File: config.mk
export PLATFORM = asap7
export DESIGN_NAME = fetch_stage
export DESIGN_NICKNAME = d
export VERILOG_FILES = /design/src/rtl/fetch_stage.sv
export SDC_FILE = /design/constraint.sdc
export NUM_CORES = 1
export LEC_CHECK = 0
export BUFFER_PORTS_ARGS = -buffer_cell BUFx4_ASAP7_75t_R
export CAP_MARGIN = 5
export CORE_MARGIN = 0.5
export CORE_UTILIZATION = 30
export CORNER = BC
export CTS_CLUSTER_SIZE = 16
export DETAILED_ROUTE_END_ITERATION = 8
export PLACE_DENSITY = 0.58
export SYNTH_ARGS = -nofsm -noshare
export SYNTH_HDL_FRONTEND = slang
export SYNTH_SLANG_ARGS = --single-unit
File: constraint.sdc
# times in ps, capacitances in fF
create_clock -name clk -period 480 [get_ports clk]
set_input_delay 24 -clock clk [delete_from_list [all_inputs] [get_ports clk]]
set_output_delay 24 -clock clk [all_outputs]
set_load 10 [all_outputs]
File: src/rtl/fetch_stage.sv
// rtl/fetch_stage.sv - MIPS instruction-fetch stage with imem req/ack, IF/ID register and one-entry skid
// Fetch PC, word request to instruction memory, and IF/ID register with stall, redirect and skid.
module fetch_stage #(
   parameter logic [31:0] RESET_PC = 32'h0000_0000
) (
   input  logic        clk,
   input  logic        rst,
   output logic        imem_req,
   output logic [31:0] imem_addr,
   input  logic        imem_ack,
   input  logic [31:0] imem_rdata,
   input  logic        id_stall,
   input  logic        redirect_valid,
   input  logic [31:0] redirect_pc,
   output logic        if_id_valid,
   output logic [31:0] if_id_instr,
   output logic [31:0] if_id_pc4,
   output logic [31:0] pc_out
);

   typedef enum logic {
      S_REQ  = 1'b0,
      S_HOLD = 1'b1
   } state_t;

   localparam logic [31:0] RESET_PC_ALIGNED = {RESET_PC[31:2], 2'b00};

   state_t      r_state;
   logic [31:0] r_pc;
   logic        r_if_id_valid;
   logic [31:0] r_if_id_instr;
   logic [31:0] r_if_id_pc4;
   logic [31:0] r_skid_instr;
   logic [31:0] r_skid_pc4;

   state_t      w_state_nx;
   logic [31:0] w_pc_nx;
   logic        w_if_id_valid_nx;
   logic [31:0] w_if_id_instr_nx;
   logic [31:0] w_if_id_pc4_nx;
   logic [31:0] w_skid_instr_nx;
   logic [31:0] w_skid_pc4_nx;

   logic        w_slot_free;
   logic [31:0] w_pc_inc;
   logic [31:0] w_redirect_target;

   // Decode can take a new word when IF/ID is empty or is being consumed now.
   assign w_slot_free       = !r_if_id_valid || !id_stall;
   assign w_pc_inc          = r_pc + 32'd4;
   assign w_redirect_target = redirect_pc & 32'hFFFF_FFFC;

   assign imem_req    = (r_state == S_REQ) && !rst;
   assign imem_addr   = r_pc;
   assign pc_out      = r_pc;
   assign if_id_valid = r_if_id_valid;
   assign if_id_instr = r_if_id_instr;
   assign if_id_pc4   = r_if_id_pc4;

   always_ff @(posedge clk) begin
      if (rst) begin
         r_state       <= S_REQ;
         r_pc          <= RESET_PC_ALIGNED;
         r_if_id_valid <= 1'b0;
         r_if_id_instr <= 32'd0;
         r_if_id_pc4   <= 32'd0;
         r_skid_instr  <= 32'd0;
         r_skid_pc4    <= 32'd0;
      end else begin
         r_state       <= w_state_nx;
         r_pc          <= w_pc_nx;
         r_if_id_valid <= w_if_id_valid_nx;
         r_if_id_instr <= w_if_id_instr_nx;
         r_if_id_pc4   <= w_if_id_pc4_nx;
         r_skid_instr  <= w_skid_instr_nx;
         r_skid_pc4    <= w_skid_pc4_nx;
      end
   end

   always_comb begin
      w_state_nx       = r_state;
      w_pc_nx          = r_pc;
      w_if_id_valid_nx = r_if_id_valid;
      w_if_id_instr_nx = r_if_id_instr;
      w_if_id_pc4_nx   = r_if_id_pc4;
      w_skid_instr_nx  = r_skid_instr;
      w_skid_pc4_nx    = r_skid_pc4;

      if (redirect_valid) begin
         // Returning to REQ abandons the skid word; same-cycle ack data is dropped.
         w_pc_nx          = w_redirect_target;
         w_if_id_valid_nx = 1'b0;
         w_state_nx       = S_REQ;
      end else begin
         case (r_state)
            S_REQ: begin
               if (imem_ack) begin
                  w_pc_nx = w_pc_inc;
                  if (w_slot_free) begin
                     w_if_id_instr_nx = imem_rdata;
                     w_if_id_pc4_nx   = w_pc_inc;
                     w_if_id_valid_nx = 1'b1;
                  end else begin
                     w_skid_instr_nx = imem_rdata;
                     w_skid_pc4_nx   = w_pc_inc;
                     w_state_nx      = S_HOLD;
                  end
               end else if (w_slot_free) begin
                  w_if_id_valid_nx = 1'b0;
               end
            end
            S_HOLD: begin
               if (w_slot_free) begin
                  w_if_id_instr_nx = r_skid_instr;
                  w_if_id_pc4_nx   = r_skid_pc4;
                  w_if_id_valid_nx = 1'b1;
                  w_state_nx       = S_REQ;
               end
            end
            default: w_state_nx = S_REQ;
         endcase
      end
   end

endmodule

==> results of run 1 <==
[through the flow]
| stage | hold WS [ps] | total power [uW] |
|---|---|---|
| 2_1_floorplan | 26.3 | 743 |
| 3_3_place_gp | 40.2 | 814 |
| 3_5_place_dp | 40.0 | 814 |
| 4_1_cts | 0.465 | 1320 |
| 5_1_grt | 0.185 | 1350 |
| 6_report | 2.03 | 1320 |
[registers in the layout, indices dropped and copies added (netlist names)]
register and count:
if_id_instr 32, if_id_pc4 30, if_id_valid 1, imem_addr 30
r_skid_instr 32, r_skid_pc4 30, r_state 1
[cell type report]
type,count,area share (%)
clock buffer,22,3.24
clock inverter,10,0.759
multi-input combinational,502,39.0
tie,6,0.182
inverter,102,3.11
sequential,156,31.6
tap,144,2.91
timing repair buffer,300,19.2
[kinds of logic (layout without fill, tap and decap cells)]
group / Yosys count / count (layout) / share of synthesized area, %
other cells: 1 / 6 / 0.0384
flops: 156 / 156 / 40.0
buf+inv: 206 / 434 / 10.7
compound gates: 275 / 275 / 30.2
xor+xnor: 20 / 20 / 2.84
simple gates: 207 / 207 / 16.3
[worst paths after layout]
kind / endpoint
hold / removal: imem_addr[3]
hold reg to reg: if_id_instr[25]
setup reg to reg: r_skid_instr[19]
setup / recovery: imem_req
[power groups by stage]
stage               Clock, uW  Combinational (uW)  Sequential (uW)
floorplan                   0                 197              546
global placement            0                 265              549
detailed placement          0                 265              549
CTS                       507                 284              534
global route              522                 292              535
finish                    501                 282              534
[layer usage]
metal | track usage, % | wire [um]
M6 | 0 | 0
M3 | 14.9 | 1230
M5 | 1.67 | 51
M7 | 0 | 0
M2 | 19.5 | 1190
M4 | 2.65 | 228
[cell usage after synthesis, types with 17 or more instances]
| cell type | instances |
|---|---|
| NAND2x1 | 93 |
| BUFx2 | 101 |
| DFFHQNx1 | 156 |
| INVx1 | 102 |
| AOI211x1 | 36 |
| OAI21x1 | 22 |
| AO21x1 | 25 |
| OA211x2 | 101 |
| OR3x1 | 31 |
| XNOR2x2 | 17 |
| NOR2x1 | 22 |
| AND2x2 | 21 |
| OA21x2 | 32 |
| AO22x1 | 33 |
[critical path: cells and delay by family (launching register included)]
kind / cells / cell delay [ps]
DFF: 1 / 52
buffers and inverters: 2 / 66
and+or+nand+nor: 1 / 44
==> impl_metrics.yaml, run 1 <==
synth:
  yosys-top-cells-area: "DFFHQNx1, OA211x2, NAND2x1, BUFx2, AOI211x1"
  synthCells: 865
  yosysUniqueCellTypes: 33
  synth_top_area_cell: "DFFHQNx1"
  synth.top_cell.area_share_pct: 40.0
  yosysWarnings: 1
  synth_seq_cells: 156
  synth_top_flop_cell: "DFFHQNx1"
  syn_area_um2: 114
  syn_area_per_cell_um2: 0.132
  synthArstFlopShare_pct: 0
  ys_seq_area_share_pct: 40.0
drt:
  vias_per_cell: 6.92
  dr.pass1.iters: 4
  postRouteAntennaNets: 0
  totalWireLength_mm: 2.70
  vias: 8594
  drt-initial-drc-count: 146
  avgRoutedWirePerCell_um: 2.17
  drc_errors: 0
placement:
  placed_area_um2: 131
  pre_cts_ws_ps: 185
  gp_congestion: 0.542
  post-dp-hpwl_mm: 1.77
  portBuffers: 190
  placedCellCount: 1110
sta:
  fin_crit_sh_pct: 61.5
  rsz0062_at_grt: "no"
  finalSetupViolCount: 0
  fmax_mhz: 3380
  setup_tns_ps: 0
  setup_slack_ps: 185
  finClkSkew_ps: 4.37
  hold_viol: 0
  worst_pin_slew_ps: 196
  layout_min_cycle_time_ps: 295
  slew_headroom_pct: 38.7
  final_max_slew_viol_count: 0
worst_setup_path:
  timing.rr.start: "r_state"
  timing.setup.critical_path_class: "reg -> out"
  reg2reg_slack_ps: 187
  cp_slowest_stage_delay_ps: 52
  crit_chain: "BUFx6f -> AND2x2 -> BUFx4"
  crit_slowest_cell: "DFFHQNx3"
  critPathRequiredTime_ps: 456
  arrival_ps: 271
  crit_path_start: "r_state"
  worst-path-max-fanout: 115
  worstRegToRegCells: 7
  start_kind: "register"
  endpoint_kind: "output pin"
pwr:
  power.internal_uw: 920
  power_density_nw_per_um2: 9140
  clockPowerShare_pct: 38.1
  peakVddDrop_uv: 2900
  p_seq_share_pct: 40.5
  switching_power_uw: 396
  switching_share_pct: 30.1
  combPwrFrac_pct: 21.4
  leakage_uw: 0.0871
outcome:
  status: "complete, no violations"
cts:
  cts_setup_buffers: 0
  tritoncts: "done"
  ctsResizeCount: 0
  clock-sinks: 156
  insertion_delay_ps: 65
  htreeDepth: 4
  cts-root-buf: "BUFx4"
  hold_buffers: 100
  clkSlewWorstSetupHoldPaths_ps: 12
  cts_buffers: 17
  cts_buffer_depth: 2
cells_and_area:
  multi_input_area_um2: 56.2
  post-route-util_pct: 38.1
  mostFrequentLayoutCell: "BUFx4"
  final_area_um2: 144
  regArea_um2: 45.5
  drive_above_1_share_pct: 47.3
  mostFrequentLayoutCells: "BUFx4, DFFHQNx1, INVx1, OA211x2, BUFx2"
  fill_cells: 1812
  fin_nets: 1154
  synthToLayoutAreaGrowth_pct: 26.6
  finalNonFillerCells: 1242
  n_antenna_cell: 0
floorplan:
  core_um2: 378
  die_h_um: 20.5
  rows: 72
  die-area_um2: 419
  pin_count: 199
  initial_core_util_pct: 30.1
  die_x_um: 20.5
global_route:
  grt_max_degree: 116
  grt_pass1_wl_mm: 4.19
  grt.total_usage_pct: 7.92
  overflow: 0
  grt_pass1_vias: 8040
hold_path:
  hold_depth: 5
  hp-class: "in -> reg"
  min_from: "redirect_pc[3]"
run:
  max_cap_violations: 0
Note: power is estimated with default switching activity, not from simulation.
==> run 2: changes to the inputs <==
--- a/config.mk
+++ b/config.mk
@@ -12,7 +12,7 @@
 export CORNER = BC
 export CTS_CLUSTER_SIZE = 16
 export DETAILED_ROUTE_END_ITERATION = 8
-export PLACE_DENSITY = 0.58
+export PLACE_DENSITY = 0.6
 export SYNTH_ARGS = -nofsm -noshare
 export SYNTH_HDL_FRONTEND = slang
 export SYNTH_SLANG_ARGS = --single-unit
==> constraint.sdc (replaced) <==
# times in ps, capacitances in fF
create_clock -name clk -period 240 [get_ports clk]
set_input_delay 12 -clock clk [delete_from_list [all_inputs] [get_ports clk]]
set_output_delay 12 -clock clk [all_outputs]
set_load 10 [all_outputs]
==> impl_metrics.yaml, run 2 (synthesized netlist as in run 1, its figures left out) <==
sta:
  final_max_slew_viol_count: 0
  worst_pin_slew_ps: 112
  finalSetupViolCount: 0
  holdWs_ps: 2.28
  fin_crit_sh_pct: 96.9
  layout_min_cycle_time_ps: 233
  finClkSkew_ps: 4.47
  rsz0062_at_grt: "no"
  setup_tns_ps: 0
  fmax_mhz: 4300
  slew_headroom_pct: 65.0
  hold_viol: 0
cts:
  clkSlewWorstSetupHoldPaths_ps: 13
  cts-root-buf: "BUFx4"
  tritoncts: "done"
  cts_buffers: 17
  insertion_delay_ps: 64
  htreeDepth: 4
  cts_buffer_depth: 2
  clock-sinks: 156
drt:
  dr_wl_m4_um: 221
  drt-initial-drc-count: 142
  m2_length_mm: 1.22
  wl_m3_mm: 1.33
  drc_errors: 0
  avgRoutedWirePerCell_um: 2.12
  vias_per_cell: 6.87
  vias: 9196
  totalWireLength_mm: 2.84
  postRouteAntennaNets: 0
  dr.pass1.iters: 3
floorplan:
  core_um2: 378
  die-area_um2: 419
  die_h_um: 20.5
  rows: 72
  initial_core_util_pct: 30.1
  die_x_um: 20.5
  pin_count: 199
cells_and_area:
  regArea_um2: 45.5
  n_antenna_cell: 0
  mostFrequentLayoutCell: "BUFx4"
  mostFrequentLayoutCells: "BUFx4, BUFx2, DFFHQNx1"
  post-route-util_pct: 39.9
  multi_input_area_um2: 56.2
  drive_above_1_share_pct: 51.5
  fill_cells: 1836
  finalNonFillerCells: 1338
  fin_nets: 1252
  synthToLayoutAreaGrowth_pct: 32.5
hold_path:
  hold_depth: 4
  hp-class: "in -> reg"
placement:
  post-dp-hpwl_mm: 1.90
  portBuffers: 190
  placedCellCount: 1133
  gp_congestion: 0.541
global_route:
  grt.m4_usage_pct: 2.28
  use_m3_pct: 15.7
  grt.total_usage_pct: 8.14
  use_m2_pct: 19.9
  grt_pass1_wl_mm: 4.32
  grt_pass1_vias: 8564
  overflow: 0
  top_usage_layer: "M2"
  grt_max_degree: 64
worst_setup_path:
  worst-path-max-fanout: 34
  endpoint_kind: "register"
  reg2reg_slack_ps: 7
  critPathRequiredTime_ps: 299
  worstRegToRegCells: 8
  arrival_ps: 292
  start_kind: "register"
  timing.setup.critical_path_class: "reg -> reg"
pwr:
  power_density_nw_per_um2: 16700
  peakVddDrop_uv: 5220
  power_uw: 2520
  leakage_uw: 0.0941
outcome:
  status: "complete, no violations"
run:
  max_cap_violations: 0
==> run 2: critical path, cell delays in order (launching register included) <==
cell and delay, ps:
DFFHQNx3 53, BUFx3 21, NAND2x1 13, NOR2x1 19
NAND2x2 16, BUFx3 32, NAND2x1 10, OA211x2 28
BUFx2 14
==> run 2: path summary, 6_finish.rpt <==
path	startpoint	to
setup reg to reg	r_state	r_skid_instr[1]
hold / removal	imem_rdata[17]	r_skid_instr[17]
hold reg to reg	if_id_instr[18]	if_id_instr[18]
setup / recovery	r_state	r_skid_instr[1]
==> run 2: report_power, final <==
part	internal, uW	switching [uW]	total, uW
combinational	251	342	594
clock	471	387	858
sequential	1030	29.9	1060
==> run 2: final cells by class <==
| class | instances | share of cell area, % |
|---|---|---|
| tie | 6 | 0.174 |
| tap | 144 | 2.78 |
| sequential | 156 | 30.2 |
| clock inverter | 6 | 0.309 |
| multi-input combinational | 502 | 37.3 |
| clock buffer | 24 | 2.71 |
| timing repair buffer | 398 | 23.6 |
| inverter | 102 | 2.97 |
==> run 2: timing repair <==
item	4_1_cts	5_1_grt
endpoints found under the hold margin	105	0
setup buffers	1	0
endpoints found under the setup margin	1	1
resized for setup	4	0
cloned	0	2
hold buffers	172	0
==> run 2: through the flow <==
stage          instance area (um2)  worst slack, ps
6_report                       151             7.34
5_1_grt                        151             2.93
4_1_cts                        151             3.10
3_5_place_dp                   133             22.1
3_3_place_gp                   133             22.3
2_1_floorplan                  114             15.8
==> run 2: layer usage <==
metal	vias to the layer above	part of all wire, %
M7	-	0
M6	0	0
M5	0	2.3
M4	96	7.8
M3	494	47
M2	5019	43
M1	3587	-
==> run 3: changes to the inputs <==
--- a/config.mk
+++ b/config.mk
@@ -7,12 +7,14 @@
 export LEC_CHECK = 0
 export BUFFER_PORTS_ARGS = -buffer_cell BUFx4_ASAP7_75t_R
 export CAP_MARGIN = 5
+export CELL_PAD_IN_SITES_DETAIL_PLACEMENT = 0
+export CELL_PAD_IN_SITES_GLOBAL_PLACEMENT = 1
 export CORE_MARGIN = 0.5
 export CORE_UTILIZATION = 30
 export CORNER = BC
 export CTS_CLUSTER_SIZE = 16
 export DETAILED_ROUTE_END_ITERATION = 8
-export PLACE_DENSITY = 0.6
+export PLACE_DENSITY = 0.7
 export SYNTH_ARGS = -nofsm -noshare
 export SYNTH_HDL_FRONTEND = slang
 export SYNTH_SLANG_ARGS = --single-unit
==> impl_metrics.yaml, run 3 (synthesized netlist as in run 1, its figures left out) <==
outcome:
  status: "complete, no violations"
worst_setup_path:
  arrival_ps: 292
  cp_slowest_stage_delay_ps: 55
  critPathRequiredTime_ps: 299
  timing.setup.critical_path_class: "reg -> reg"
  endpoint_kind: "register"
  reg2reg_slack_ps: 7
  start_kind: "register"
  timing.rr.start: "r_state"
  critPathMostFrequentCell: "NAND2x1"
  crit_slowest_cell: "DFFHQNx3"
  worstRegToRegCells: 7
  crit_chain: "NAND2x1 -> NOR2x1 -> NAND2x2 -> BUFx6f -> NAND2x1 -> OA211x2 -> BUFx2"
  r2r-end: "r_skid_instr[31]"
  worst-path-max-fanout: 39
sta:
  setup_tns_ps: 0
  holdWs_ps: 3.76
  slew_headroom_pct: 63.4
  finClkSkew_ps: 4.04
  finalSetupViolCount: 0
  worst_pin_slew_ps: 117
  hold_viol: 0
  fmax_mhz: 4290
  final_max_slew_viol_count: 0
  rsz0062_at_grt: "no"
  layout_min_cycle_time_ps: 233
  fin_crit_sh_pct: 97.2
global_route:
  overflow: 0
  grt_max_degree: 67
  grt.total_usage_pct: 8.17
  grt_pass1_vias: 8569
  grt_pass1_wl_mm: 4.33
drt:
  dr.pass1.iters: 3
  avgRoutedWirePerCell_um: 2.07
  drc_errors: 0
  vias: 9100
  drt-initial-drc-count: 142
  totalWireLength_mm: 2.79
  postRouteAntennaNets: 0
  vias_per_cell: 6.76
cells_and_area:
  multi_input_area_um2: 56.2
  mostFrequentLayoutCells: "BUFx4, BUFx2, DFFHQNx1"
  fin_nets: 1259
  fill_cells: 1823
  synthToLayoutAreaGrowth_pct: 34.4
  n_antenna_cell: 0
  drive_above_1_share_pct: 51.9
  regArea_um2: 45.5
  mostFrequentLayoutCell: "BUFx4"
cts:
  htreeDepth: 4
  cts-root-buf: "BUFx4"
  cts_buffers: 17
  tritoncts: "done"
  cts_buffer_depth: 2
  clkSlewWorstSetupHoldPaths_ps: 13
  insertion_delay_ps: 64
  cts_setup_buffers: 0
  clock-sinks: 156
floorplan:
  initial_core_util_pct: 30.1
  die_x_um: 20.5
  die_h_um: 20.5
  rows: 72
  core_um2: 378
  die-area_um2: 419
  pin_count: 199
pwr:
  power.internal_uw: 1900
  power_uw: 2720
  power_density_nw_per_um2: 17800
  leakage_uw: 0.0957
  p_seq_share_pct: 39.1
  switching_share_pct: 30.2
  switching_power_uw: 819
  clockPowerShare_pct: 38.7
  combPwrFrac_pct: 22.1
  peakVddDrop_uv: 5410
hold_path:
  hp-class: "in -> reg"
  hold_end: "imem_addr[5]"
  min_from: "redirect_valid"
  hold_depth: 5
placement:
  gp_congestion: 0.537
  portBuffers: 190
  post-dp-hpwl_mm: 1.86
run:
  max_cap_violations: 0
-- run 3: area by class of cell --
type	count	share of cell area, %
Clock buffer	21	3.13
Clock inverter	11	0.734
Inverter	102	2.93
Multi-Input combinational cell	502	36.7
Sequential cell	156	29.7
Tap cell	144	2.74
Tie cell	6	0.172
Timing Repair Buffer	405	23.8
-- run 3: timing repair --
item	in CTS	in global routing
hold buffers	183	1
resized for setup	0	2
setup endpoints to repair	0	1
endpoints found under the hold margin	99	1
-- run 3: how the worst max path moves through the flow --
stage	from	to	slack, ps
global placement	imem_addr[5]	r_skid_pc4[18]	16
global route	r_state	r_skid_instr[31]	1
CTS	r_state	imem_req	3
detailed placement	imem_addr[5]	r_skid_pc4[18]	14
finish	r_state	r_skid_instr[31]	7
floorplan	imem_addr[2]	if_id_pc4[24]	16
-- run 3: power groups by stage --
stage	sequential [uW]	combinational [uW]	clock, uW
2_1_floorplan	1090	394	0
3_3_place_gp	1090	544	0
3_5_place_dp	1090	543	0
4_1_cts	1060	604	1060
5_1_grt	1060	624	1090
6_report	1060	602	1050
-- run 3: metrics by stage --
step / util [%] / std cells / instance area [um2] / setup slack (ps)
3_3_place_gp: 35.4 / 1131 / 134 / 15.6
4_1_cts: 40.5 / 1346 / 153 / 2.68
6_report: 40.5 / 1347 / 153 / 6.68
5_1_grt: 40.5 / 1347 / 153 / 1.32
3_5_place_dp: 35.4 / 1131 / 134 / 14.3
2_1_floorplan: - / 870 / 114 / 15.8
-- run 3: critical path, delay by kind of cell, from the launching register on --
family / cells / cell delay [ps]
flops: 1 / 55
compound gates: 1 / 27
buf+inv: 2 / 39
simple gates: 4 / 84
-- run 3: routing by layer --
layer	global-route usage, %	vias to the layer above	routed length [um]
M6	0	0	0
M4	3.10	92	252
M5	1.57	0	51
M3	15.5	475	1280
M1	-	3601	-
M2	19.8	4932	1210
M7	0	-	0
